### src/rtl/rom_ctrl_pkg.sv
// Shared definitions for the ROM read arbiter: FSM state encoding and
// default widths of the ROM address, ROM data and burst length fields.
package rom_ctrl_pkg;

  // Default ROM address width (512-entry lookup ROM).
  localparam int DEF_ADDR_W = 9;
  // Default ROM data width.
  localparam int DEF_DATA_W = 8;
  // Default burst length field width; a burst is len+1 beats.
  localparam int DEF_LEN_W  = 4;

  // Sequencer states: IDLE = arbitration, READ = burst on the ROM.
  typedef enum logic {
    ST_IDLE = 1'b0,
    ST_READ = 1'b1
  } state_e;

  // One-hot response select for a given owner index.
  function automatic logic [1:0] owner_onehot(input logic idx);
    logic [1:0] oh;
    if (idx) begin
      oh = 2'b10;
    end else begin
      oh = 2'b01;
    end
    return oh;
  endfunction

endpackage

### src/rtl/rr_arb2.sv
// Two-way round-robin grant. With a single requester the grant goes to it;
// with both requesting, the requester named by prio wins.
module rr_arb2 (
  input  logic [1:0] req_valid_i,
  input  logic       prio_i,
  output logic [1:0] grant_o,
  output logic       grant_idx_o,
  output logic       grant_any_o
);

  // Combinational grant selection from the request vector and the pointer.
  always_comb begin
    grant_o     = 2'b00;
    grant_idx_o = 1'b0;
    grant_any_o = 1'b0;
    case (req_valid_i)
      2'b01: begin
        grant_o     = 2'b01;
        grant_idx_o = 1'b0;
        grant_any_o = 1'b1;
      end
      2'b10: begin
        grant_o     = 2'b10;
        grant_idx_o = 1'b1;
        grant_any_o = 1'b1;
      end
      2'b11: begin
        grant_any_o = 1'b1;
        if (prio_i) begin
          grant_o     = 2'b10;
          grant_idx_o = 1'b1;
        end else begin
          grant_o     = 2'b01;
          grant_idx_o = 1'b0;
        end
      end
      default: begin
        grant_o     = 2'b00;
        grant_idx_o = 1'b0;
        grant_any_o = 1'b0;
      end
    endcase
  end

endmodule

### src/rtl/rom_read_arbiter.sv
// Shares one combinational lookup ROM between two burst requesters.
// Grants round-robin in IDLE, walks consecutive ROM addresses in READ and
// returns one registered data beat per cycle to the owning requester.
module rom_read_arbiter
  import rom_ctrl_pkg::*;
#(
  parameter int ADDR_W = DEF_ADDR_W,
  parameter int DATA_W = DEF_DATA_W,
  parameter int LEN_W  = DEF_LEN_W
) (
  input  logic                clk,
  input  logic                rst,
  input  logic [1:0]          req_valid,
  input  logic [2*ADDR_W-1:0] req_addr,
  input  logic [2*LEN_W-1:0]  req_len,
  output logic [1:0]          req_ready,
  output logic [1:0]          rsp_valid,
  output logic [DATA_W-1:0]   rsp_data,
  output logic                rsp_last,
  output logic                busy,
  output logic [ADDR_W-1:0]   rom_addr,
  output logic                rom_cs,
  output logic                rom_rd_en,
  input  logic [DATA_W-1:0]   rom_data
);

  // Sequencer state
  state_e              state_q, state_d;
  logic [ADDR_W-1:0]   cur_addr_q, cur_addr_d;
  logic [LEN_W-1:0]    cnt_q, cnt_d;
  logic                owner_q, owner_d;
  logic                prio_q, prio_d;

  // Response register
  logic [1:0]          rsp_valid_q, rsp_valid_d;
  logic [DATA_W-1:0]   rsp_data_q, rsp_data_d;
  logic                rsp_last_q, rsp_last_d;

  // Arbiter results
  logic [1:0]          grant_s;
  logic                grant_idx_s;
  logic                grant_any_s;

  rr_arb2 u_arb (
    .req_valid_i (req_valid),
    .prio_i      (prio_q),
    .grant_o     (grant_s),
    .grant_idx_o (grant_idx_s),
    .grant_any_o (grant_any_s)
  );

  // Next-state logic: accept a burst in IDLE, step address/count in READ.
  always_comb begin
    state_d    = state_q;
    cur_addr_d = cur_addr_q;
    cnt_d      = cnt_q;
    owner_d    = owner_q;
    prio_d     = prio_q;
    case (state_q)
      ST_IDLE: begin
        if (grant_any_s) begin
          state_d = ST_READ;
          owner_d = grant_idx_s;
          if (grant_idx_s) begin
            cur_addr_d = req_addr[ADDR_W +: ADDR_W];
            cnt_d      = req_len[LEN_W +: LEN_W];
          end else begin
            cur_addr_d = req_addr[0 +: ADDR_W];
            cnt_d      = req_len[0 +: LEN_W];
          end
        end else begin
          state_d = ST_IDLE;
        end
      end
      ST_READ: begin
        // Address wraps naturally at 2^ADDR_W.
        cur_addr_d = cur_addr_q + ADDR_W'(1);
        cnt_d      = cnt_q - LEN_W'(1);
        if (cnt_q == {LEN_W{1'b0}}) begin
          state_d = ST_IDLE;
          prio_d  = ~owner_q;
        end else begin
          state_d = ST_READ;
        end
      end
      default: begin
        state_d = ST_IDLE;
      end
    endcase
  end

  // Sequencer state register.
  always_ff @(posedge clk or posedge rst) begin
    if (rst) begin
      state_q    <= ST_IDLE;
      cur_addr_q <= {ADDR_W{1'b0}};
      cnt_q      <= {LEN_W{1'b0}};
      owner_q    <= 1'b0;
      prio_q     <= 1'b0;
    end else begin
      state_q    <= state_d;
      cur_addr_q <= cur_addr_d;
      cnt_q      <= cnt_d;
      owner_q    <= owner_d;
      prio_q     <= prio_d;
    end
  end

  // Response next values: capture ROM data each READ cycle for the owner.
  always_comb begin
    rsp_valid_d = 2'b00;
    rsp_data_d  = rsp_data_q;
    rsp_last_d  = 1'b0;
    if (state_q == ST_READ) begin
      rsp_valid_d = owner_onehot(owner_q);
      rsp_data_d  = rom_data;
      rsp_last_d  = (cnt_q == {LEN_W{1'b0}});
    end else begin
      rsp_valid_d = 2'b00;
      rsp_data_d  = rsp_data_q;
      rsp_last_d  = 1'b0;
    end
  end

  // Response register; data holds its last beat between bursts.
  always_ff @(posedge clk or posedge rst) begin
    if (rst) begin
      rsp_valid_q <= 2'b00;
      rsp_data_q  <= {DATA_W{1'b0}};
      rsp_last_q  <= 1'b0;
    end else begin
      rsp_valid_q <= rsp_valid_d;
      rsp_data_q  <= rsp_data_d;
      rsp_last_q  <= rsp_last_d;
    end
  end

  // Output decode: grant only in IDLE, ROM enabled only in READ.
  always_comb begin
    req_ready = 2'b00;
    rom_addr  = {ADDR_W{1'b0}};
    rom_cs    = 1'b0;
    rom_rd_en = 1'b0;
    busy      = 1'b0;
    if (state_q == ST_READ) begin
      rom_addr  = cur_addr_q;
      rom_cs    = 1'b1;
      rom_rd_en = 1'b1;
      busy      = 1'b1;
      req_ready = 2'b00;
    end else begin
      req_ready = grant_s;
      rom_addr  = {ADDR_W{1'b0}};
      rom_cs    = 1'b0;
      rom_rd_en = 1'b0;
      busy      = 1'b0;
    end
  end

  assign rsp_valid = rsp_valid_q;
  assign rsp_data  = rsp_data_q;
  assign rsp_last  = rsp_last_q;

endmodule

### config.mk
export PLATFORM = ihp-sg13g2
export DESIGN_NAME = rom_read_arbiter
export DESIGN_NICKNAME = d
export VERILOG_FILES = /design/src/rtl/rom_ctrl_pkg.sv /design/src/rtl/rr_arb2.sv /design/src/rtl/rom_read_arbiter.sv
export SDC_FILE = /design/constraint.sdc
export NUM_CORES = 1
export LEC_CHECK = 0
export BUFFER_PORTS_ARGS = -buffer_cell sg13g2_buf_2
export CAP_MARGIN = 20
export CORE_MARGIN = 20
export CORE_UTILIZATION = 35
export CTS_CLUSTER_SIZE = 5
export DETAILED_ROUTE_END_ITERATION = 7
export SLEW_MARGIN = 20
export SYNTH_ARGS = -nofsm -noshare
export SYNTH_HDL_FRONTEND = slang
export SYNTH_HIERARCHICAL = 1
export SYNTH_SLANG_ARGS = --single-unit
### constraint.sdc
create_clock -name clk -period 1.3 [get_ports clk]
set_clock_uncertainty 0.05 [all_clocks]
set_input_delay 0.325 -clock clk [delete_from_list [all_inputs] [get_ports clk]]
set_output_delay 0.325 -clock clk [all_outputs]
set_load 0.03 [all_outputs]
==> results of run 1 <==
-- critical path, stage by stage (launching register included) --
cell	delay, ps
sg13g2_dfrbpq_1	230
sg13g2_buf_1	160
sg13g2_and2_1	120
sg13g2_buf_2	120
-- synth_stat cells (all sizes together) --
cell type,count
xor2,2
inv,5
nand4,3
and2,12
nand2,8
nor3,1
nand3,5
nor2b,13
nand2b,5
or2,1
and4,1
dfrbpq,27
buf,13
nor2,10
o21ai,12
nand3b,1
mux2,20
a21oi,18
xnor2,7
-- registers in the layout, summed over array words and instances (netlist names) --
register and cells:
cnt_q 4, cur_addr_q 9, owner_q 1, prio_q 1
rsp_data 8, rsp_last 1, rsp_valid 2, state_q 1
-- routing by layer --
layer	up-vias	part of all wire	global-route usage
Metal1	729	-	-
Metal2	544	0.52	0.118
Metal3	10	0.47	0.0834
Metal4	0	0.0050	0
Metal5	-	0	0
-- repair_timing --
| action | CTS | global route |
|---|---|---|
| setup buffers | 0 | 2 |
| gates resized for setup | 1 | 2 |
| pin swaps | 0 | 1 |
| setup endpoints to repair | 1 | 1 |
-- worst max-delay path by stage --
stage,start,end,slack (ps),cells after the start
after global routing,state_q$_DFF_PP0_,rom_addr[0],20,3
after CTS,prio_q$_DFFE_PP0P_,req_ready[1],20,4
after floorplan,req_valid[0],req_ready[1],120,4
final,state_q$_DFF_PP0_,rom_addr[0],100,3
after global placement,req_valid[0],req_ready[1],60,5
after detailed placement,req_valid[0],req_ready[1],30,5
-- area by class of cell --
cell class              count  area [um^2]
repair buffers             84          769
clock inverters             1         5.44
clock buffers               5         72.6
flip-flops and latches     27         1320
inverters                   5         27.2
fillers                   465         3850
multi-input cells         119         1300
-- kinds of logic after synthesis --
family,count (synthesis),synth area share
flops,27,0.482
simple gates,60,0.192
buf+inv,18,0.0476
mux,20,0.132
compound gates,30,0.0991
xor+xnor,9,0.0476
-- per-stage QoR --
stage          hold WS [ps]  utilization  setup WS, ps
6_report                239        0.476           100
5_1_grt                 251        0.476          20.5
4_1_cts                 245        0.473          18.7
3_5_place_dp            225        0.462          31.5
3_3_place_gp            227        0.462          56.2
2_1_floorplan           202            -           124
-- where the power goes --
group          switching (uW)  total, uW  internal [uW]
Clock                     176        321            145
Combinational             818       1580            758
Sequential                221       1850           1630
Total                    1220       3750           2530
==> results by stage, run 1 <==
Run status:
- The run finished with clean final reports.

Logic synthesis:
- The number of cells produced by synthesis is around 160.
- The post-synth design cell area is roughly 0.0027 mm^2.
- The number of different library cells in the post-synthesis netlist is 20.
- By area the synthesized netlist is led by sg13g2_dfrbpq_1 48%, sg13g2_mux2_1 13%, sg13g2_a21oi_1 5.9%, sg13g2_nor2b_1 4.3%, sg13g2_and2_1 4.0%.
- The per-instance average area after synthesis is ~17 um^2.
- Synthesis produced a netlist with a net count of a little over 200.
- Of the synthesized area, sequential elements account for 0.482.
- Of the post-synthesis cell area, the dominant cell type holds 0.482.
- Counting flops and latches in the post-synthesis netlist gives 27.
- Yosys printed 4 warnings.
- The biggest area contributor in the post-synthesis netlist is sg13g2_dfrbpq_1.

Finish:
- At the end of the flow, the number of nets in the layout was 280.
- Of the cells placed in the final design, the portion with a size suffix greater than 1 is 0.315.
- The final design instance area without fill is 0.00349 mm^2.
- The number of cells in the finished layout apart from fillers is about 240.
- Compared with the post-synthesis result, the final layout area differs by 27.3%.
- 0 antenna diodes ended up in the layout.
- The leading cell type in the layout, fill and taps excluded is sg13g2_buf_2.
- The library cells used most frequently in the layout, excluding fill and tap cells, are 66 x sg13g2_buf_2, 27 x sg13g2_dfrbpq_1, 20 x sg13g2_mux2_1, 18 x sg13g2_a21oi_1, 15 x sg13g2_buf_1.

Drt:
- Detailed routing placed a total of between 2000 and 3000 um of wire on Metal3.
- The first detailed-routing pass took 4 iterations.
- After detailed routing, the number of vias per cell comes to 5.32.
- The final routed DRC violation total is 0.
- The detailed-routed wire length on Metal4 is just under 30 um.
- The final routed wirelength across all metal layers is 5840 um.
- The average wire length per cell after detail routing is ~24 um.
- For this block, wires on Metal2 add up to between 3000 and 4000 um.
- The violation count after the first detailed-route iteration is 47.
- Once detail routing completed, the nets flagged for antenna violations numbered 0.
- The total via count after detailed routing is about 1300.

Hold path:
- The classification of the worst-slack hold path is flop to flop.
- The startpoint identified for the worst hold timing path is owner_q$_DFFE_PP0P_.
- Along the worst hold path, the cell count comes to 1.
- The terminating pin of the worst hold path is rsp_valid[0]$_DFF_PP0_.

Clock tree:
- The later-pin clock latency in the skew report is 190 ps.
- The CTS root buffer is sg13g2_buf_4.
- The number of hold buffers added after CTS was 0.
- TritonCTS built the clock tree.
- The H-tree was split into 2 levels.
- After clock tree synthesis, the clock-pin slew on the worst setup and hold paths is ~50 ps.
- In this run, CTS created clock tree buffers numbering 5.
- The largest buffer count on any clock path is 2.
- The clock sink count is 27.

Worst setup path:
- STA puts the critical path data required time at ~930 ps.
- Data arrives at the worst endpoint at 820 ps.
- The worst setup path is launched from a flop.
- By startpoint and endpoint, the worst setup path is classified as flop to output port.
- The biggest fanout along the worst timing path is 5.
- STA classifies the critical path endpoint as an output port.
- The reg-to-reg critical path endpoint is cur_addr_q[7]$_DFFE_PP0P_.
- The worst reg-to-reg setup slack is 160 ps.
- The startpoint of the most critical register-to-register path is prio_q$_DFFE_PP0P_.
- The logic depth of the worst register-to-register path is 8.

Timing:
- The total setup violations reported at the end of the flow is 0.
- The clock period minus final worst setup slack is 1200 ps.
- The final cycle utilization of the critical path is 0.923.
- Summed over all failing endpoints, the final setup total negative slack is 0 ps.
- For the pin with the worst max-slew slack, the measured transition is 246 ps.
- The number of endpoints with negative hold slack in the final report came to 0.
- The number of max-fanout violations in the final report came to 0.
- The number of max-slew violations in the final report was 0.
- For this run, the top clock speed supported by timing is between 0.8 and 0.9 GHz.
- Setup repair after global routing left no endpoint under its margin.
- Headroom to the max-slew limit came out at 0.902.

Power and ir drop:
- The completed layout was analyzed and its total power is roughly 3700 uW.
- The power density over the cells is between 1000 and 1500 mW/mm^2.
- The analysis attributes to cell leakage a power of 0.256 uW.
- IR analysis of the VDD net gives a maximum drop of 0.0170 V.

Floorplan:
- The core region is about 0.0073 mm^2.
- The floorplan step set the die height to 129 um.
- The number of core rows is 22.
- The number of tap cells added at floorplan is 0.
- The floorplan step defined a die boundary enclosing 0.0165 mm^2.
- Pin placement for this block handled 63 I/O pins.
- The initial utilization of the core area, before any placement, comes to 0.374.
- From left edge to right edge, the die measures around 130 um.

Placement:
- In this run, placement finished with an instance count of approximately 230.
- The number of buffers inserted by port buffering is 62.
- The wire-length estimate of the detail-placed layout is around 4700 um.
- The instance area after placement is roughly 0.0034 mm^2.
- The weighted congestion at the end of routability-driven global placement is between 0.5 and 0.6.

GRT:
- In the global route stage, overall resource usage came out at 0.0493.
- The global-route wire length before repair is slightly below 9000 um.
- The via count of the first global-routing pass is 1366.
- The pin count of the biggest net entering global routing is 9.
- The total global routing overflow is 0.
- The number of antenna violations at the first check in global routing was 0.

Job:
- Max-cap violations in this run came to 0.
(Power assumes the default switching activity.)
==> run 2: changes to the inputs <==
- CORE_MARGIN: 20 -> 25
- CORE_UTILIZATION: 35 -> 50
- PLACE_DENSITY: default -> 0.81
==> run 2 against run 1 <==
Power rose by 0.20%. Sequential share of layout area fell by 0.18 points. Largest power group unchanged. Sequential power barely moved. Worst hold slack improved by 4.5 ps. Non-clock buffer count fell by 2. Clock power fell by 4%. Utilization rose by 19 points. Maximum frequency fell by 0.97%. Via count fell by 1.5%.
==> results by stage, run 2 (synthesis gave the netlist of run 1 again) <==
Power and ir drop:
- The static leakage power was 0.131 uW (-49%).
- The power density over the cells is 1070 mW/mm^2 (-0.42%).
- The peak ir drop on the vdd network is 0.00898 V (-47%).
- The total chip power is 3760 uW (+0.20%).

Finish:
- Compared with the post-synthesis result, the final layout area differs by 28.1%.
- The post-layout net count was 278 (-0.71%).
- The number of flip-flops under the largest register name is 9 (unchanged).
- The final design instance area without fill is 0.00352 mm^2 (+0.62%).
- The number of fill cells is 285 (-39%).
- The top cell types in the final layout, fill and taps aside, are 63 x sg13g2_buf_2, 26 x sg13g2_dfrbpq_1, 20 x sg13g2_mux2_1, 18 x sg13g2_a21oi_1, 13 x sg13g2_buf_1.
- The leading cell type in the layout, fill and taps excluded is sg13g2_buf_2.
- The register with the most flip-flops in the final layout is cur_addr_q.
- The proportion of layout cells with a drive suffix above 1 is 0.322 (+0.00682).
- The antenna cell count is 0 (unchanged).
- The number of cells in the finished layout apart from fillers is 239 (-0.83%).

Worst setup path:
- The worst reg-to-reg setup slack is 220 ps (+60 ps).
- The biggest fanout along the worst timing path is 3 (-2).
- STA classifies the critical path startpoint as a flop.
- STA classifies the critical path endpoint as an output port.
- The data arrival at the endpoint of the critical path is 840 ps (+20 ps).
- The logic depth of the worst register-to-register path came to 8 (unchanged).
- The critical path required time is 930 ps (about the same).
- The path type of the worst setup path is flop to output port.

Hold path:
- The count of cells along the worst hold path is 1 (unchanged).
- The classification of the worst-slack hold path is flop to flop.

Clock tree:
- The largest buffer count on any clock path is 2 (unchanged).
- TritonCTS built the clock tree.
- The count of hold-fix buffers inserted at cts is 0 (unchanged).
- The number of gates resized after cts was 0 (-1).
- The later-pin clock latency in the skew report is 190 ps (about the same).
- The clock sink count is 27 (unchanged).
- Clock tree synthesis selected as its root buffer the cell sg13g2_buf_4.
- The post-CTS setup repair buffer count was 0 (unchanged).
- The CTS H-tree depth is 2 (unchanged).
- The number of CTS-inserted buffers is 5 (unchanged).
- The clock-pin slew on the worst setup and hold paths is 50 ps (about the same).

Floorplan:
- The full die area was 0.0154 mm^2 (-6.8%).
- The horizontal die dimension was 124 um (-3.5%).
- The number of I/O pins is 63 (unchanged).
- The number of core rows is 19 (-14%).
- The die boundary height is 124 um (-3.5%).
- The number of tap cells added at floorplan is 0 (unchanged).
- The area of the core region is 0.00527 mm^2 (-28%).
- The effective utilization at floorplan is 0.520 (+0.147).

Timing:
- The number of max-fanout violations in the final report was 0 (unchanged).
- The worst slew margin relative to its limit was 0.912 (+0.00983).
- The number of endpoints with negative hold slack in the final report is 0 (unchanged).
- The actual slew at the worst max-slew pin came to 221 ps (-24.7 ps).
- The final cycle utilization of the critical path is 0.932 (+0.00902).
- The total negative slack for setup checks is 0 ps (unchanged).
- The clock period minus final worst setup slack is 1210 ps (+11.7 ps).
- The maximum achievable frequency was 0.826 GHz (-0.97%).
- The number of max-slew violations in the final report came to 0 (unchanged).
- The total setup violations reported at the end of the flow is 0 (unchanged).
- Setup repair after global routing left no endpoint under its margin.

Drt:
- The final routed DRC violation total is 0 (unchanged).
- The total via count after detailed routing is 1264 (-1.5%).
- The final routed wirelength across all metal layers is 5910 um (+1.3%).
- The post-detailed-route via-to-cell ratio was 5.29 (-0.66%).
- The violation count after the first detailed-route iteration is 57 (+21%).
- The average wire length per cell after detail routing was 24.7 um (+2.1%).
- The number of antenna-violating nets in the routed design was 0 (unchanged).
- The number of search-and-repair iterations in the first detailed-routing pass is 4 (unchanged).

Placement:
- The count of placed standard cells including taps is 233 (unchanged).
- The half-perimeter wire length after detailed placement is 4980 um (+5.0%).
- The weighted congestion at the end of routability-driven global placement came to 0.565 (+8.0%).
- The number of buffers inserted by port buffering is 62 (unchanged).
- The instance area after placement came to 0.00343 mm^2 (+1.0%).

GRT:
- The number of antenna violations at the first check in global routing was 0 (unchanged).
- The total global routing overflow came to 0 (unchanged).
- The via count of the first global-routing pass is 1364 (-0.15%).
- The pin count of the biggest net entering global routing is 9 (unchanged).
- The global-route wire length before repair was 9160 um (+3.2%).
- The routing usage on Metal2 is 0.130 (+0.0124).
- The Metal4 capacity usage during global routing is 0 (unchanged).
- The busiest metal layer after global routing is Metal2.
- The global routing Metal3 resource utilization was 0.0910 (+0.00766).
- The all-layer global routing usage is 0.0542 (+0.00491).

Job:
- The number of max-cap violations was 0 (unchanged).

Run status:
- The flow ran to the end, and the final reports show no timing, DRC or antenna violations.
[run 2: cell types whose count changed in the layout (fill, tap and decap cells not counted), sizes merged]
| cell | before | now |
|---|---|---|
| buf | 89 | 87 |
[run 2: power by group]
group          total [uW]  switching [uW]  internal, uW
clock                 308             164           144
combinational        1580             815           769
sequential           1860             230          1640
[run 2: layout make-up]
| class | count | area [um^2] | share of cell area |
|---|---|---|---|
| timing repair buffer | 82 | 789 | 0.224 |
| multi-input combinational | 119 | 1300 | 0.369 |
| inverter | 5 | 27.2 | 0.00774 |
| clock buffer | 5 | 72.6 | 0.0206 |
| sequential | 27 | 1320 | 0.377 |
| clock inverter | 1 | 5.44 | 0.00155 |
[run 2: stage by stage]
| stage | util | setup slack (ps) | hold WS, ps |
|---|---|---|---|
| 2_1_floorplan | - | 124 | 202 |
| 3_3_place_gp | 0.649 | 84.6 | 229 |
| 3_5_place_dp | 0.649 | 52.9 | 234 |
| 4_1_cts | 0.664 | 26.0 | 247 |
| 5_1_grt | 0.667 | 21.8 | 261 |
| 6_report | 0.667 | 88.8 | 244 |
[run 2: worst max-delay path: stages (launching register included)]
cell and delay [ps]:
sg13g2_dfrbpq_1 210, sg13g2_nand2b_1 80, sg13g2_and2_2 120, sg13g2_nor2b_2 110, sg13g2_buf_4 120
[run 2: final timing paths]
kind                                     startpoint                         to
worst max-delay path             prio_q$_DFFE_PP0P_               req_ready[1]
max in group asynchronous                       rst       cnt_q[1]$_DFFE_PP0P_
worst max register to register   prio_q$_DFFE_PP0P_  cur_addr_q[3]$_DFFE_PP0P_
worst min register to register  owner_q$_DFFE_PP0P_     rsp_valid[0]$_DFF_PP0_
worst min-delay path            owner_q$_DFFE_PP0P_     rsp_valid[0]$_DFF_PP0_
min in group asynchronous                       rst    rsp_data[0]$_DFFE_PP0P_
[run 2: layer usage]
| layer | wire [um] | vias to the layer above |
|---|---|---|
| Metal1 | - | 722 |
| Metal2 | 2980 | 528 |
| Metal3 | 2840 | 14 |
| Metal4 | 90 | 0 |
| Metal5 | 0 | - |
